**src/rtl/ldpc_3gpp_dec_source_pkg.sv**
```systemverilog
// Shared types and constants for the 3GPP LDPC decoder input side: code context,
// the lifting-size table and the systematic column count per base graph.
package ldpc_3gpp_dec_source_pkg;

  localparam int cCOL_BY_CYCLE = 4;

  typedef logic [8:0] hb_zc_t;
  typedef logic [6:0] hb_col_t;

  typedef struct packed {
    logic       idxGr;
    logic [2:0] idxLs;
    logic [2:0] idxZc;
    logic [5:0] used_row;
  } code_ctx_t;

  // Rows are lifting-size sets; short sets repeat their largest Zc in the unused slots.
  localparam hb_zc_t cZC_TAB [8][8] = '{
    '{9'd2,  9'd4,  9'd8,  9'd16,  9'd32,  9'd64,  9'd128, 9'd256},
    '{9'd3,  9'd6,  9'd12, 9'd24,  9'd48,  9'd96,  9'd192, 9'd384},
    '{9'd5,  9'd10, 9'd20, 9'd40,  9'd80,  9'd160, 9'd320, 9'd320},
    '{9'd7,  9'd14, 9'd28, 9'd56,  9'd112, 9'd224, 9'd224, 9'd224},
    '{9'd9,  9'd18, 9'd36, 9'd72,  9'd144, 9'd288, 9'd288, 9'd288},
    '{9'd11, 9'd22, 9'd44, 9'd88,  9'd176, 9'd352, 9'd352, 9'd352},
    '{9'd13, 9'd26, 9'd52, 9'd104, 9'd208, 9'd208, 9'd208, 9'd208},
    '{9'd15, 9'd30, 9'd60, 9'd120, 9'd240, 9'd240, 9'd240, 9'd240}
  };

  localparam hb_col_t cGR_SYST_BIT_COL [2] = '{7'd22, 7'd10};

  // Index width for a counter holding values 0..v-1 (never narrower than one bit).
  function automatic int clogb2(input int v);
    int r;
    r = 0;
    while ((1 << r) < v) r++;
    return (r < 1) ? 1 : r;
  endfunction

  function automatic int ceil_div(input int a, input int b);
    return (a + b - 1) / b;
  endfunction

endpackage

```
**src/rtl/ldpc_3gpp_dec_source.sv**
```systemverilog
// Decoder input interface: writes a framed LLR stream into the input buffer using the
// same word/lane layout as the output sink, then pulses owfull with tag and length status.
module ldpc_3gpp_dec_source
  import ldpc_3gpp_dec_source_pkg::*;
#(
  parameter int pADDR_W  = 8,
  parameter int pLLR_W   = 5,
  parameter int pDAT_NUM = cCOL_BY_CYCLE,
  parameter int pTAG_W   = 4,
  parameter int pIDX_GR  = 0
) (
  input  logic                iclk,
  input  logic                ireset,
  input  logic                iclkena,
  input  code_ctx_t           icode_ctx,
  input  logic                isop,
  input  logic                ieop,
  input  logic                ival,
  input  logic [pLLR_W-1:0]   idat,
  input  logic [pTAG_W-1:0]   itag,
  output logic                ordy,
  input  logic                iwfull,
  output logic                owrite,
  output logic [pADDR_W-1:0]  owaddr,
  output logic [pDAT_NUM-1:0] owsel,
  output logic [pLLR_W-1:0]   owdat,
  output logic                owfull,
  output logic [pTAG_W-1:0]   owtag,
  output logic                oerr
);

  localparam int cCIB    = ceil_div(int'(cGR_SYST_BIT_COL[pIDX_GR]), pDAT_NUM);
  localparam int cBCOL_W = clogb2(cCIB);
  localparam int cBSEL_W = clogb2(pDAT_NUM);
  localparam logic [cBCOL_W-1:0] cBCOL_LAST = cBCOL_W'(cCIB - 1);
  localparam logic [cBSEL_W-1:0] cBSEL_LAST = cBSEL_W'(pDAT_NUM - 1);
  localparam logic               cBCOL_ONE  = (cCIB == 1);
  localparam logic [pDAT_NUM-1:0] cLANE0    = pDAT_NUM'(1);

  typedef enum logic [1:0] {cWAIT_SOP, cDO, cFLUSH} state_t;

  // Handshake: a beat transfers on a clock edge where ival & ordy & iclkena are all high;
  // ordy never depends on ival, and all state (including outputs) holds while iclkena is low.

  state_t                state_q, state_d;
  logic                  flush_cnt_q, flush_cnt_d;
  hb_zc_t                used_zc_q, used_zc_d;
  hb_col_t               used_col_q, used_col_d;
  hb_zc_t                zc_cnt_q, zc_cnt_d;
  logic                  zc_done_q, zc_done_d;
  hb_col_t               col_cnt_q, col_cnt_d;
  logic                  col_done_q, col_done_d;
  logic [cBCOL_W-1:0]    bcol_cnt_q, bcol_cnt_d;
  logic                  bcol_done_q, bcol_done_d;
  logic [cBSEL_W-1:0]    bsel_q, bsel_d;
  logic [pADDR_W-1:0]    addr_q, addr_d;
  logic [pTAG_W-1:0]     tag_q, tag_d;
  logic                  err_q, err_d;
  logic                  owrite_q, owrite_d;
  logic [pADDR_W-1:0]    owaddr_q, owaddr_d;
  logic [pDAT_NUM-1:0]   owsel_q, owsel_d;
  logic [pLLR_W-1:0]     owdat_q, owdat_d;
  logic                  owfull_q, owfull_d;
  logic [pTAG_W-1:0]     owtag_q, owtag_d;
  logic                  oerr_q, oerr_d;

  logic                  accept, sop_beat, in_frame, beat, last, work_done;
  hb_zc_t                new_zc, cur_zc, e_zc;
  hb_col_t               new_col, cur_col, e_col;
  logic [cBCOL_W-1:0]    e_bcol;
  logic [cBSEL_W-1:0]    e_bsel;
  logic [pADDR_W-1:0]    e_addr;
  logic                  e_zc_done, e_col_done, e_bcol_done;

  assign ordy = ~ireset & (((state_q == cWAIT_SOP) & ~iwfull) | (state_q == cDO));

  // The sop beat itself sits at position zero, so counters are muxed to their cleared
  // values (done flags derived from the new context) rather than waiting a cycle.
  always_comb begin
    accept      = ival & ordy & iclkena;
    sop_beat    = accept & isop;
    in_frame    = (state_q == cDO) | sop_beat;
    beat        = accept & in_frame;
    new_zc      = cZC_TAB[icode_ctx.idxLs][icode_ctx.idxZc];
    new_col     = cGR_SYST_BIT_COL[icode_ctx.idxGr] + hb_col_t'(icode_ctx.used_row);
    cur_zc      = sop_beat ? new_zc  : used_zc_q;
    cur_col     = sop_beat ? new_col : used_col_q;
    e_zc        = sop_beat ? '0 : zc_cnt_q;
    e_col       = sop_beat ? '0 : col_cnt_q;
    e_bcol      = sop_beat ? '0 : bcol_cnt_q;
    e_bsel      = sop_beat ? '0 : bsel_q;
    e_addr      = sop_beat ? '0 : addr_q;
    e_zc_done   = sop_beat ? (new_zc == hb_zc_t'(1))   : zc_done_q;
    e_col_done  = sop_beat ? (new_col == hb_col_t'(1)) : col_done_q;
    e_bcol_done = sop_beat ? cBCOL_ONE : bcol_done_q;
    work_done   = e_zc_done & e_col_done;
    last        = beat & (ieop | work_done);
  end

  always_comb begin
    state_d     = state_q;
    flush_cnt_d = flush_cnt_q;
    used_zc_d   = used_zc_q;
    used_col_d  = used_col_q;
    zc_cnt_d    = zc_cnt_q;
    zc_done_d   = zc_done_q;
    col_cnt_d   = col_cnt_q;
    col_done_d  = col_done_q;
    bcol_cnt_d  = bcol_cnt_q;
    bcol_done_d = bcol_done_q;
    bsel_d      = bsel_q;
    addr_d      = addr_q;
    tag_d       = sop_beat ? itag : tag_q;
    err_d       = err_q;
    owrite_d    = 1'b0;
    owaddr_d    = owaddr_q;
    owsel_d     = '0;
    owdat_d     = owdat_q;
    owfull_d    = 1'b0;
    owtag_d     = owtag_q;
    oerr_d      = oerr_q;

    if (beat) begin
      used_zc_d   = cur_zc;
      used_col_d  = cur_col;
      col_cnt_d   = e_col;
      col_done_d  = e_col_done;
      bcol_cnt_d  = e_bcol;
      bcol_done_d = e_bcol_done;
      bsel_d      = e_bsel;
      addr_d      = e_addr + pADDR_W'(1);
      if (e_zc_done) begin
        zc_cnt_d  = '0;
        zc_done_d = (cur_zc == hb_zc_t'(1));
        if (e_col_done) begin
          col_cnt_d  = '0;
          col_done_d = (cur_col == hb_col_t'(1));
        end else begin
          col_cnt_d  = e_col + hb_col_t'(1);
          col_done_d = ((e_col + hb_col_t'(1)) == (cur_col - hb_col_t'(1)));
        end
        // Finishing a block of columns moves to the next lane and restarts the word address.
        if (e_bcol_done) begin
          bcol_cnt_d  = '0;
          bcol_done_d = cBCOL_ONE;
          addr_d      = '0;
          bsel_d      = (e_bsel == cBSEL_LAST) ? '0 : e_bsel + cBSEL_W'(1);
        end else begin
          bcol_cnt_d  = e_bcol + cBCOL_W'(1);
          bcol_done_d = ((e_bcol + cBCOL_W'(1)) == cBCOL_LAST);
        end
      end else begin
        zc_cnt_d  = e_zc + hb_zc_t'(1);
        zc_done_d = ((e_zc + hb_zc_t'(1)) == (cur_zc - hb_zc_t'(1)));
      end
      owrite_d = 1'b1;
      owaddr_d = e_addr;
      owsel_d  = cLANE0 << e_bsel;
      owdat_d  = idat;
      if (last) err_d = ieop ^ work_done;
    end

    case (state_q)
      cWAIT_SOP: if (sop_beat) state_d = last ? cFLUSH : cDO;
      cDO:       if (last) state_d = cFLUSH;
      cFLUSH: begin
        if (flush_cnt_q) begin
          state_d     = cWAIT_SOP;
          flush_cnt_d = 1'b0;
        end else begin
          flush_cnt_d = 1'b1;
          owfull_d    = 1'b1;
          owtag_d     = tag_q;
          oerr_d      = err_q;
        end
      end
      default:   state_d = cWAIT_SOP;
    endcase
  end

  always_ff @(posedge iclk) begin
    if (ireset) begin
      state_q     <= cWAIT_SOP;
      flush_cnt_q <= 1'b0;
      used_zc_q   <= '0;
      used_col_q  <= '0;
      zc_cnt_q    <= '0;
      zc_done_q   <= 1'b0;
      col_cnt_q   <= '0;
      col_done_q  <= 1'b0;
      bcol_cnt_q  <= '0;
      bcol_done_q <= 1'b0;
      bsel_q      <= '0;
      addr_q      <= '0;
      tag_q       <= '0;
      err_q       <= 1'b0;
      owrite_q    <= 1'b0;
      owaddr_q    <= '0;
      owsel_q     <= '0;
      owdat_q     <= '0;
      owfull_q    <= 1'b0;
      owtag_q     <= '0;
      oerr_q      <= 1'b0;
    end else if (iclkena) begin
      state_q     <= state_d;
      flush_cnt_q <= flush_cnt_d;
      used_zc_q   <= used_zc_d;
      used_col_q  <= used_col_d;
      zc_cnt_q    <= zc_cnt_d;
      zc_done_q   <= zc_done_d;
      col_cnt_q   <= col_cnt_d;
      col_done_q  <= col_done_d;
      bcol_cnt_q  <= bcol_cnt_d;
      bcol_done_q <= bcol_done_d;
      bsel_q      <= bsel_d;
      addr_q      <= addr_d;
      tag_q       <= tag_d;
      err_q       <= err_d;
      owrite_q    <= owrite_d;
      owaddr_q    <= owaddr_d;
      owsel_q     <= owsel_d;
      owdat_q     <= owdat_d;
      owfull_q    <= owfull_d;
      owtag_q     <= owtag_d;
      oerr_q      <= oerr_d;
    end
  end

  assign owrite = owrite_q;
  assign owaddr = owaddr_q;
  assign owsel  = owsel_q;
  assign owdat  = owdat_q;
  assign owfull = owfull_q;
  assign owtag  = owtag_q;
  assign oerr   = oerr_q;

endmodule
```
**config.mk**
```make
export PLATFORM = ihp-sg13g2
export DESIGN_NAME = ldpc_3gpp_dec_source
export DESIGN_NICKNAME = d
export VERILOG_FILES = /design/src/rtl/ldpc_3gpp_dec_source_pkg.sv /design/src/rtl/ldpc_3gpp_dec_source.sv
export SDC_FILE = /design/constraint.sdc
export NUM_CORES = 1
export LEC_CHECK = 0
export BUFFER_PORTS_ARGS = -buffer_cell sg13g2_buf_2
export CORE_MARGIN = 20
export CORE_UTILIZATION = 60
export CTS_CLUSTER_SIZE = 5
export DETAILED_ROUTE_END_ITERATION = 10
export HOLD_SLACK_MARGIN = 0.1
export PLACE_DENSITY = 0.92
export SLEW_MARGIN = 20
export SYNTH_ARGS = -nofsm -noshare
export SYNTH_HDL_FRONTEND = slang
export SYNTH_SLANG_ARGS = --single-unit
```
**constraint.sdc**
```tcl
create_clock -name iclk -period 2.4 [get_ports iclk]
set_input_delay 0 -clock iclk [delete_from_list [all_inputs] [get_ports iclk]]
set_output_delay 0 -clock iclk [all_outputs]
set_load 0.03 [all_outputs]
```
**ihp-sg13g2_excerpts/config.mk**
```make
# From ihp-sg13g2/config.mk (excerpt)
# The design's config.mk overrides what is set with ?=.
export DONT_USE_CELLS += \
sg13g2_lgcp_1 \
sg13g2_sighold \
sg13g2_slgcp_1 \
sg13g2_dfrbp_2
export IO_PLACER_V ?= Metal2
export IO_PLACER_H ?= Metal3
export CORE_MARGIN ?= 17.5
export PLACE_DENSITY ?= 0.65
export MIN_ROUTING_LAYER    ?= Metal2
export MAX_ROUTING_LAYER    ?= Metal5
```
**ihp-sg13g2_excerpts/tech.lef**
```lef
# From ihp-sg13g2/lef/sg13g2_tech.lef (excerpt)
LAYER Metal2
  TYPE ROUTING ;
  DIRECTION VERTICAL ;
  PITCH 0.48 ;
  WIDTH 0.20 ;
END Metal2
LAYER Metal3
  TYPE ROUTING ;
  DIRECTION HORIZONTAL ;
  PITCH 0.42 ;
  WIDTH 0.20 ;
END Metal3
LAYER Metal4
  TYPE ROUTING ;
  DIRECTION VERTICAL ;
  PITCH 0.48 ;
  WIDTH 0.20 ;
END Metal4
LAYER Metal5
  TYPE ROUTING ;
  DIRECTION HORIZONTAL ;
  PITCH 0.42 ;
  WIDTH 0.20 ;
END Metal5
# From ihp-sg13g2/lef/sg13g2_stdcell.lef (excerpt)
SITE CoreSite
  CLASS CORE ;
  SIZE 0.48 BY 3.78 ;
END CoreSite
```
**ihp-sg13g2_excerpts/setRC.tcl**
```tcl
# From ihp-sg13g2/setRC.tcl (excerpt)
# Resistance in kohm and capacitance in pF, per um of wire. Final timing uses extracted values instead.
set_layer_rc -layer Metal2 -resistance 2.53519E-03 -capacitance 1.69121E-04
set_layer_rc -layer Metal3 -resistance 1.54329E-03 -capacitance 1.82832E-04
set_layer_rc -layer Metal4 -resistance 6.31424E-04 -capacitance 1.66454E-04
set_layer_rc -layer Metal5 -resistance 6.84051E-04 -capacitance 8.57431E-05
set_wire_rc -signal -resistance 2.07259E-03 -capacitance 1.73072E-04
set_wire_rc -clock -resistance 2.48603E-03 -capacitance 1.44812E-04
```
**ihp-sg13g2_excerpts/cells.lib**
```liberty
/* Excerpt of the cell library that the flow read, with its values unchanged. It holds, for a
   selection of cell families, the type with the most instances after synthesis. Some cells of the
   worst setup path after layout are included. Delay tables are given for some arcs of that path.
   Further tables are examples, with their first few index points only. Everything else is left out.
   */
/* ihp-sg13g2/lib/sg13g2_stdcell_typ_1p20V_25C.lib */
library (sg13g2_stdcell_typ_1p20V_25C) {
  delay_model : table_lookup;
  capacitive_load_unit (1,pf);
  leakage_power_unit : "1pW";
  time_unit : "1ns";
  voltage_unit : "1V";
  nom_temperature : 25;
  nom_voltage : 1.2;
  operating_conditions (sg13g2_stdcell_typ_1p20V_25C) {
    process : 1;
    temperature : 25;
    voltage : 1.2;
  }
  lu_table_template (TIMING_DELAY_7x7ds1) {
    variable_1 : input_net_transition;
    variable_2 : total_output_net_capacitance;
  }
  power_lut_template (passive_POWER_7x1ds1) {
    variable_1 : input_transition_time;
  }
  cell (sg13g2_a21oi_1) {
    area : 9.072;
    cell_leakage_power : 114.477;
    pin (Y) {
      direction : "output";
      function : "!((A1*A2)+B1)";
      max_capacitance : 0.3;
    }
    pin (A1) {
      direction : "input";
      capacitance : 0.00301392;
      rise_capacitance : 0.00298592;
      fall_capacitance : 0.00304192;
    }
    pin (A2) {
      direction : "input";
      capacitance : 0.00304949;
      rise_capacitance : 0.00309582;
      fall_capacitance : 0.00300316;
    }
    pin (B1) {
      direction : "input";
      capacitance : 0.00287829;
      rise_capacitance : 0.0029488;
      fall_capacitance : 0.00280779;
    }
  }
  cell (sg13g2_dfrbpq_1) {
    area : 48.9888;
    cell_leakage_power : 510.516;
    pin (Q) {
      direction : "output";
      function : "IQ";
      max_capacitance : 0.3;
      timing () {
        related_pin : "CLK";
        timing_sense : non_unate;
        timing_type : rising_edge;
        cell_rise (TIMING_DELAY_7x7ds1) {
          index_1 ("0.0186, 0.0966, 0.174, 0.3294, 0.6408, 1.263, 2.5074");
          index_2 ("0.001, 0.0234, 0.039, 0.0648, 0.108, 0.18, 0.3");
          values ( \
            "0.156312, 0.221556, 0.264872, 0.336742, 0.456284, 0.655461, 0.98727", \
            "0.193883, 0.259702, 0.303134, 0.374646, 0.494267, 0.693571, 1.02603", \
            "0.219552, 0.28525, 0.328671, 0.400172, 0.519756, 0.718981, 1.05283", \
            "0.258003, 0.323679, 0.367198, 0.438686, 0.558207, 0.75734, 1.0894", \
            "0.313349, 0.378983, 0.422406, 0.494019, 0.613563, 0.812697, 1.14462", \
            "0.389671, 0.455303, 0.498808, 0.570266, 0.689911, 0.889149, 1.22102", \
            "0.492522, 0.55849, 0.601935, 0.673454, 0.793027, 0.992345, 1.32417" \
          );
        }
      }
    }
    pin (CLK) {
      direction : "input";
      capacitance : 0.00276968;
      rise_capacitance : 0.00296935;
      fall_capacitance : 0.00253673;
      internal_power () {
        rise_power (passive_POWER_7x1ds1) {
          index_1 ("0.0186, 0.0966");
          values ( \
            "0.0110468, 0.0106605" \
          );
        }
      }
    }
    pin (D) {
      direction : "input";
      capacitance : 0.00141962;
      rise_capacitance : 0.00140953;
      fall_capacitance : 0.00142972;
    }
    pin (RESET_B) {
      direction : "input";
      capacitance : 0.00508666;
      rise_capacitance : 0.00509659;
      fall_capacitance : 0.00507838;
    }
    ff (IQ,IQN) {
      clear : "RESET_B'";
      clocked_on : "CLK";
      next_state : "D";
    }
  }
  cell (sg13g2_dlygate4sd3_1) {
    area : 16.3296;
    pin (X) {
      direction : "output";
      function : "A";
      max_capacitance : 0.3;
      timing () {
        related_pin : "A";
        timing_sense : positive_unate;
        timing_type : combinational;
        cell_rise (TIMING_DELAY_7x7ds1) {
          index_1 ("0.0186, 0.0966, 0.174, 0.3294, 0.6408, 1.263, 2.5074");
          index_2 ("0.001, 0.0234, 0.039, 0.0648, 0.108, 0.18, 0.3");
          values ( \
            "0.345051, 0.422955, 0.467798, 0.540285, 0.660611, 0.859992, 1.19218", \
            "0.385669, 0.463611, 0.508373, 0.581009, 0.70106, 0.900757, 1.23277", \
            "0.415674, 0.493533, 0.53849, 0.610883, 0.731079, 0.930462, 1.26296", \
            "0.461351, 0.539393, 0.584227, 0.656789, 0.776793, 0.976513, 1.30874", \
            "0.528205, 0.60632, 0.651133, 0.723748, 0.843957, 1.04332, 1.37549", \
            "0.623385, 0.701443, 0.746487, 0.818748, 0.938895, 1.13876, 1.4709", \
            "0.743936, 0.822147, 0.867085, 0.939523, 1.05976, 1.25922, 1.59155" \
          );
        }
      }
    }
    pin (A) {
      direction : "input";
      capacitance : 0.00150175;
      rise_capacitance : 0.00148316;
      fall_capacitance : 0.00152035;
    }
  }
  cell (sg13g2_nand2_1) {
    area : 7.2576;
    cell_leakage_power : 81.2456;
    pin (Y) {
      direction : "output";
      function : "!(A*B)";
      max_capacitance : 0.3;
    }
    pin (A) {
      direction : "input";
      capacitance : 0.00288593;
      rise_capacitance : 0.00292764;
      fall_capacitance : 0.00284422;
    }
    pin (B) {
      direction : "input";
      capacitance : 0.00297812;
      rise_capacitance : 0.00309603;
      fall_capacitance : 0.0028602;
    }
  }
  cell (sg13g2_nor2_1) {
    area : 7.2576;
    cell_leakage_power : 82.9235;
    pin (Y) {
      direction : "output";
      function : "!(A+B)";
      max_capacitance : 0.3;
    }
    pin (A) {
      direction : "input";
      capacitance : 0.00304068;
      rise_capacitance : 0.00301218;
      fall_capacitance : 0.00306918;
    }
    pin (B) {
      direction : "input";
      capacitance : 0.00291906;
      rise_capacitance : 0.00299277;
      fall_capacitance : 0.00284534;
    }
  }
}
```
# ---- Use of the excerpt's cells after synthesis
# cell_type n area_um2
set synth_cells_by_type {}
lappend synth_cells_by_type {a21oi_1 81 734.8}
lappend synth_cells_by_type {dfrbpq_1 80 3919.1}
lappend synth_cells_by_type {nand2_1 76 551.6}
lappend synth_cells_by_type {nor2_1 75 544.3}
lappend synth_cells_by_type {{types not in the excerpt (32)} 375 3987.3}
lappend synth_cells_by_type {total 687 9737.1}

# ---- Worst setup path after layout, arc by arc
# Loads are pin plus wire capacitance. Wire resistance can move a delay away from a plain table lookup.
dict set report layout_path_start {
  path_kind {register -> register}
  launch_clk_at_ns 0.3391
}
# cell_type pins edges wire_delay_in_ns input_slew_ns fanout load_cap_pF arc_delay_ns
set layout_arcs {}
lappend layout_arcs {dfrbpq_1 {CLK -> Q} {rise -> rise} 0.0000 0.0348 8 0.0384 0.2709}
lappend layout_arcs {nand2b_2 {A_N -> Y} {rise -> rise} 0.0004 0.1606 4 0.0170 0.1537}
lappend layout_arcs {and3_1 {B -> X} {rise -> rise} 0.0002 0.0543 8 0.0389 0.2325}
lappend layout_arcs {buf_2 {A -> X} {rise -> rise} 0.0003 0.1666 7 0.0307 0.1621}
lappend layout_arcs {buf_1 {A -> X} {rise -> rise} 0.0003 0.0748 8 0.0527 0.2209}
lappend layout_arcs {a21o_1 {A2 -> X} {rise -> rise} 0.0012 0.2193 1 0.0088 0.1782}
lappend layout_arcs {o21ai_1 {A2 -> Y} {rise -> fall} 0.0001 0.0518 1 0.0084 0.0822}
lappend layout_arcs {a221oi_1 {A2 -> Y} {fall -> rise} 0.0002 0.0787 1 0.0025 0.1555}
lappend layout_arcs {dlygate4sd3_1 {A -> X} {rise -> rise} 0.0000 0.1037 1 0.0040 0.3989}
dict set report layout_path_end {
  arrival_time_ns 2.1965
  required_ns 2.6208
  path_slack_ns 0.4244
}

==> impl_metrics.toml <==
[outcome]
status = "complete, but fails checks"
violations = "fanout limit"

[worst_hold_path]
holdPathEnd = "used_zc_q[2]"
hold_path_class = "in2reg"
min-delay-start = "icode_ctx[10]"
min_path_cells = 5

[clock_tree]
ctsHtreeMaxLevel = 4
insertion_delay_ns = 0.34
cts_tree = "built"
clock_tree.root_cell = "buf_4"
cts_resized = 0
cts_buffers = 17
cts_buffer_depth = 2
clk_pin_slew_worst_paths_ns = 0.03
cts.sinks = 80

[timing]
finClkSkew_ns = 0.00557
slew_viol_final = 0
rsz0062_at_grt = "no"
fin_setup_tns_ns = 0
setup_slack_ns = 0.424
layout_min_cycle_time_ns = 1.98
finalSetupViolCount = 0
hold_violations = 0
post-route-period-util_pct = 82.3
timing.fmax_ghz = 0.506
slew_headroom_pct = 84.2
tightest_slew_ns = 0.395
drv_fanout = 1

[run]
drv_cap = 0

[floorplan]
die-area_um2 = 28000
core-area_um2 = 15400
io_pins = 54
rows = 32
initial_core_util_pct = 63.3
dieWidth_um = 167
tapCellCount = 0
dieHeight_um = 167

[setup_path]
cp_max_fo = 8
critPathKind = "reg2reg"
r2r_end = "state_q[1]"
ff2ff_setup_slack_ns = 0.42
ff2ff_path_depth = 8
worstPathRequired_ns = 2.62
r2r_start = "state_q[0]"
start_kind = "flop"
cp.arrival_ns = 2.20
end_kind = "flop"

[logic_synthesis]
synthesis.area_um2 = 9740
yosys.cell_types.count = 36
ys.flop_type = "dfrbpq_1"
syn_inst = 687
yosysSeqAreaShare_pct = 40.2
synth_seq_cells = 80
ys.warnings.count = 1
avgSynthCellArea_um2 = 14.2

[global_route]
grt_max_degree = 17
antenna_found_initial = 0
grt_overflow_total = 0
grt_first_pass_wirelength_um = 32400
grt_use_total_pct = 9.81
grt_pass1_vias = 5056

[final_layout]
synthToLayoutAreaGrowth_pct = 15.8
fin_util_pct = 73.3
antennaDiodeCount = 0
final_nets = 878
final_area_um2 = 11300
drive_above_1_share_pct = 9.80

[power_and_ir_drop]
power.density_nw_per_um2 = 254
cellLeakagePower_nw = 326
total_power_mw = 2.87
peakVddDrop_uv = 4000

[detailed_routing]
wirelength_um = 20200
drc_errors = 0
ant_nets = 0
first_pass_iters = 4
viasPerCell = 6.43
drtIter0Drc = 417
vias = 5446
wl_per_cell_um = 23.9

[placement]
post_dp_cell_area_um2 = 10500
place_congestion = 0.512
pre_cts_slack_ns = 0.502
dp_hpwl_um = 15300
numPortBuffers = 53
[worst max path at each step]
stage | to | startpoint | slack (ns)
6_report | state_q[1] | state_q[0] | 0.42
5_1_grt | zc_done_q | state_q[0] | 0.29
4_1_cts | state_q[1] | state_q[0] | 0.45
3_5_place_dp | zc_done_q | state_q[0] | 0.50
3_3_place_gp | zc_done_q | state_q[0] | 0.59
2_1_floorplan | zc_done_q | state_q[0] | 0.92
[metal layers]
| layer | GRT usage [%] | wire length [µm] | vias to the layer above | share of wire, % |
|---|---|---|---|---|
| Metal1 | - | - | 2674 | - |
| Metal2 | 27.5 | 11000 | 2446 | 54 |
| Metal3 | 12.6 | 7500 | 326 | 37 |
| Metal4 | 1.11 | 1710 | 0 | 8.5 |
| Metal5 | 0 | 0 | - | 0 |
[worst max-delay path: stages, from the launching register on]
cell and delay (ns):
dfrbpq_1 0.27, nand2b_2 0.15, and3_1 0.23, buf_2 0.16
buf_1 0.22, a21o_1 0.18, o21ai_1 0.08, a221oi_1 0.16
dlygate4sd3_1 0.40
[kinds of logic after synthesis]
logic type / count (synthesis) / synth area share [%]
multiplexers: 6 / 1.14
flip-flops: 80 / 40.2
XOR/XNOR: 31 / 4.62
AO/OA/AOI/OAI: 174 / 17.8
buffers and inverters: 80 / 7.45
other: 1 / 0.0745
AND/OR/NAND/NOR: 315 / 28.7
[final cells by class]
type | count | area (µm²)
fill | 670 | 4110
tie | 80 | 581
multi-input combinational | 526 | 5090
sequential | 80 | 3920
clock buffer | 17 | 392
inverter | 19 | 103
timing repair buffer | 125 | 1200
[state kept, by name (all words and copies together) (netlist names), 2 cells and up]
register,cells
used_col_q,7
bsel_q,2
bcol_cnt_q,3
col_cnt_q,7
zc_cnt_q,9
owaddr,8
tag_q,4
owdat,5
owtag,4
used_zc_q,9
owsel,4
state_q,2
addr_q,8
[placed cells by master (no fill, tap or decap), types with 6 or more instances in the layout]
cell	count
nand3b_1	6
dlygate4sd3_1	21
a21oi_1	81
a21o_1	12
o21ai_1	48
dfrbpq_1	80
and3_1	9
buf_2	54
xnor2_1	19
buf_1	50
and2_1	17
inv_1	19
or3_1	6
a221oi_1	13
tiehi	80
nor2b_1	19
nor4_1	6
nand4_1	16
or2_1	10
nor3_1	22
nand2b_1	21
buf_8	16
nor2_1	75
nand3_1	15
a22oi_1	20
xor2_1	12
nand2_1	76
[Yosys cell counts (9+ instances only)]
| library cell | number | area share (%) |
|---|---|---|
| buf_2 | 15 | 1.4 |
| nor2_1 | 75 | 5.6 |
| nor2b_1 | 19 | 1.8 |
| a221oi_1 | 13 | 1.9 |
| nand2_1 | 76 | 5.7 |
| o21ai_1 | 48 | 4.5 |
| buf_4 | 12 | 1.8 |
| dfrbpq_1 | 80 | 40 |
| nor3_1 | 22 | 2.0 |
| nand4_1 | 16 | 1.8 |
| or2_1 | 10 | 0.93 |
| nand2b_1 | 21 | 2.0 |
| and3_1 | 9 | 1.2 |
| buf_1 | 30 | 2.2 |
| a21o_1 | 12 | 1.6 |
| xnor2_1 | 19 | 2.8 |
| a21oi_1 | 81 | 7.5 |
| a22oi_1 | 20 | 2.2 |
| inv_1 | 19 | 1.1 |
| and2_1 | 17 | 1.6 |
| xor2_1 | 12 | 1.8 |
| nand3_1 | 15 | 1.4 |
[what timing repair did]
item	in CTS	in global routing
endpoints found under the hold margin	32	0
hold buffers	21	0
setup buffers	0	0
[power breakdown]
| group | switching [mW] | internal [mW] |
|---|---|---|
| Clock | 0.345 | 0.503 |
| Sequential | 0.00643 | 1.81 |
| Combinational | 0.120 | 0.0787 |
| Total | 0.472 | 2.40 |
[metrics by stage]
step | instances | hold WS [ns]
after detailed placement | 809 | 0.173
after global routing | 847 | 0.129
after global placement | 809 | 0.171
after CTS | 847 | 0.102
final | 847 | 0.104
after floorplan | 766 | 0.0865
Power figures use the tool's default switching activity.
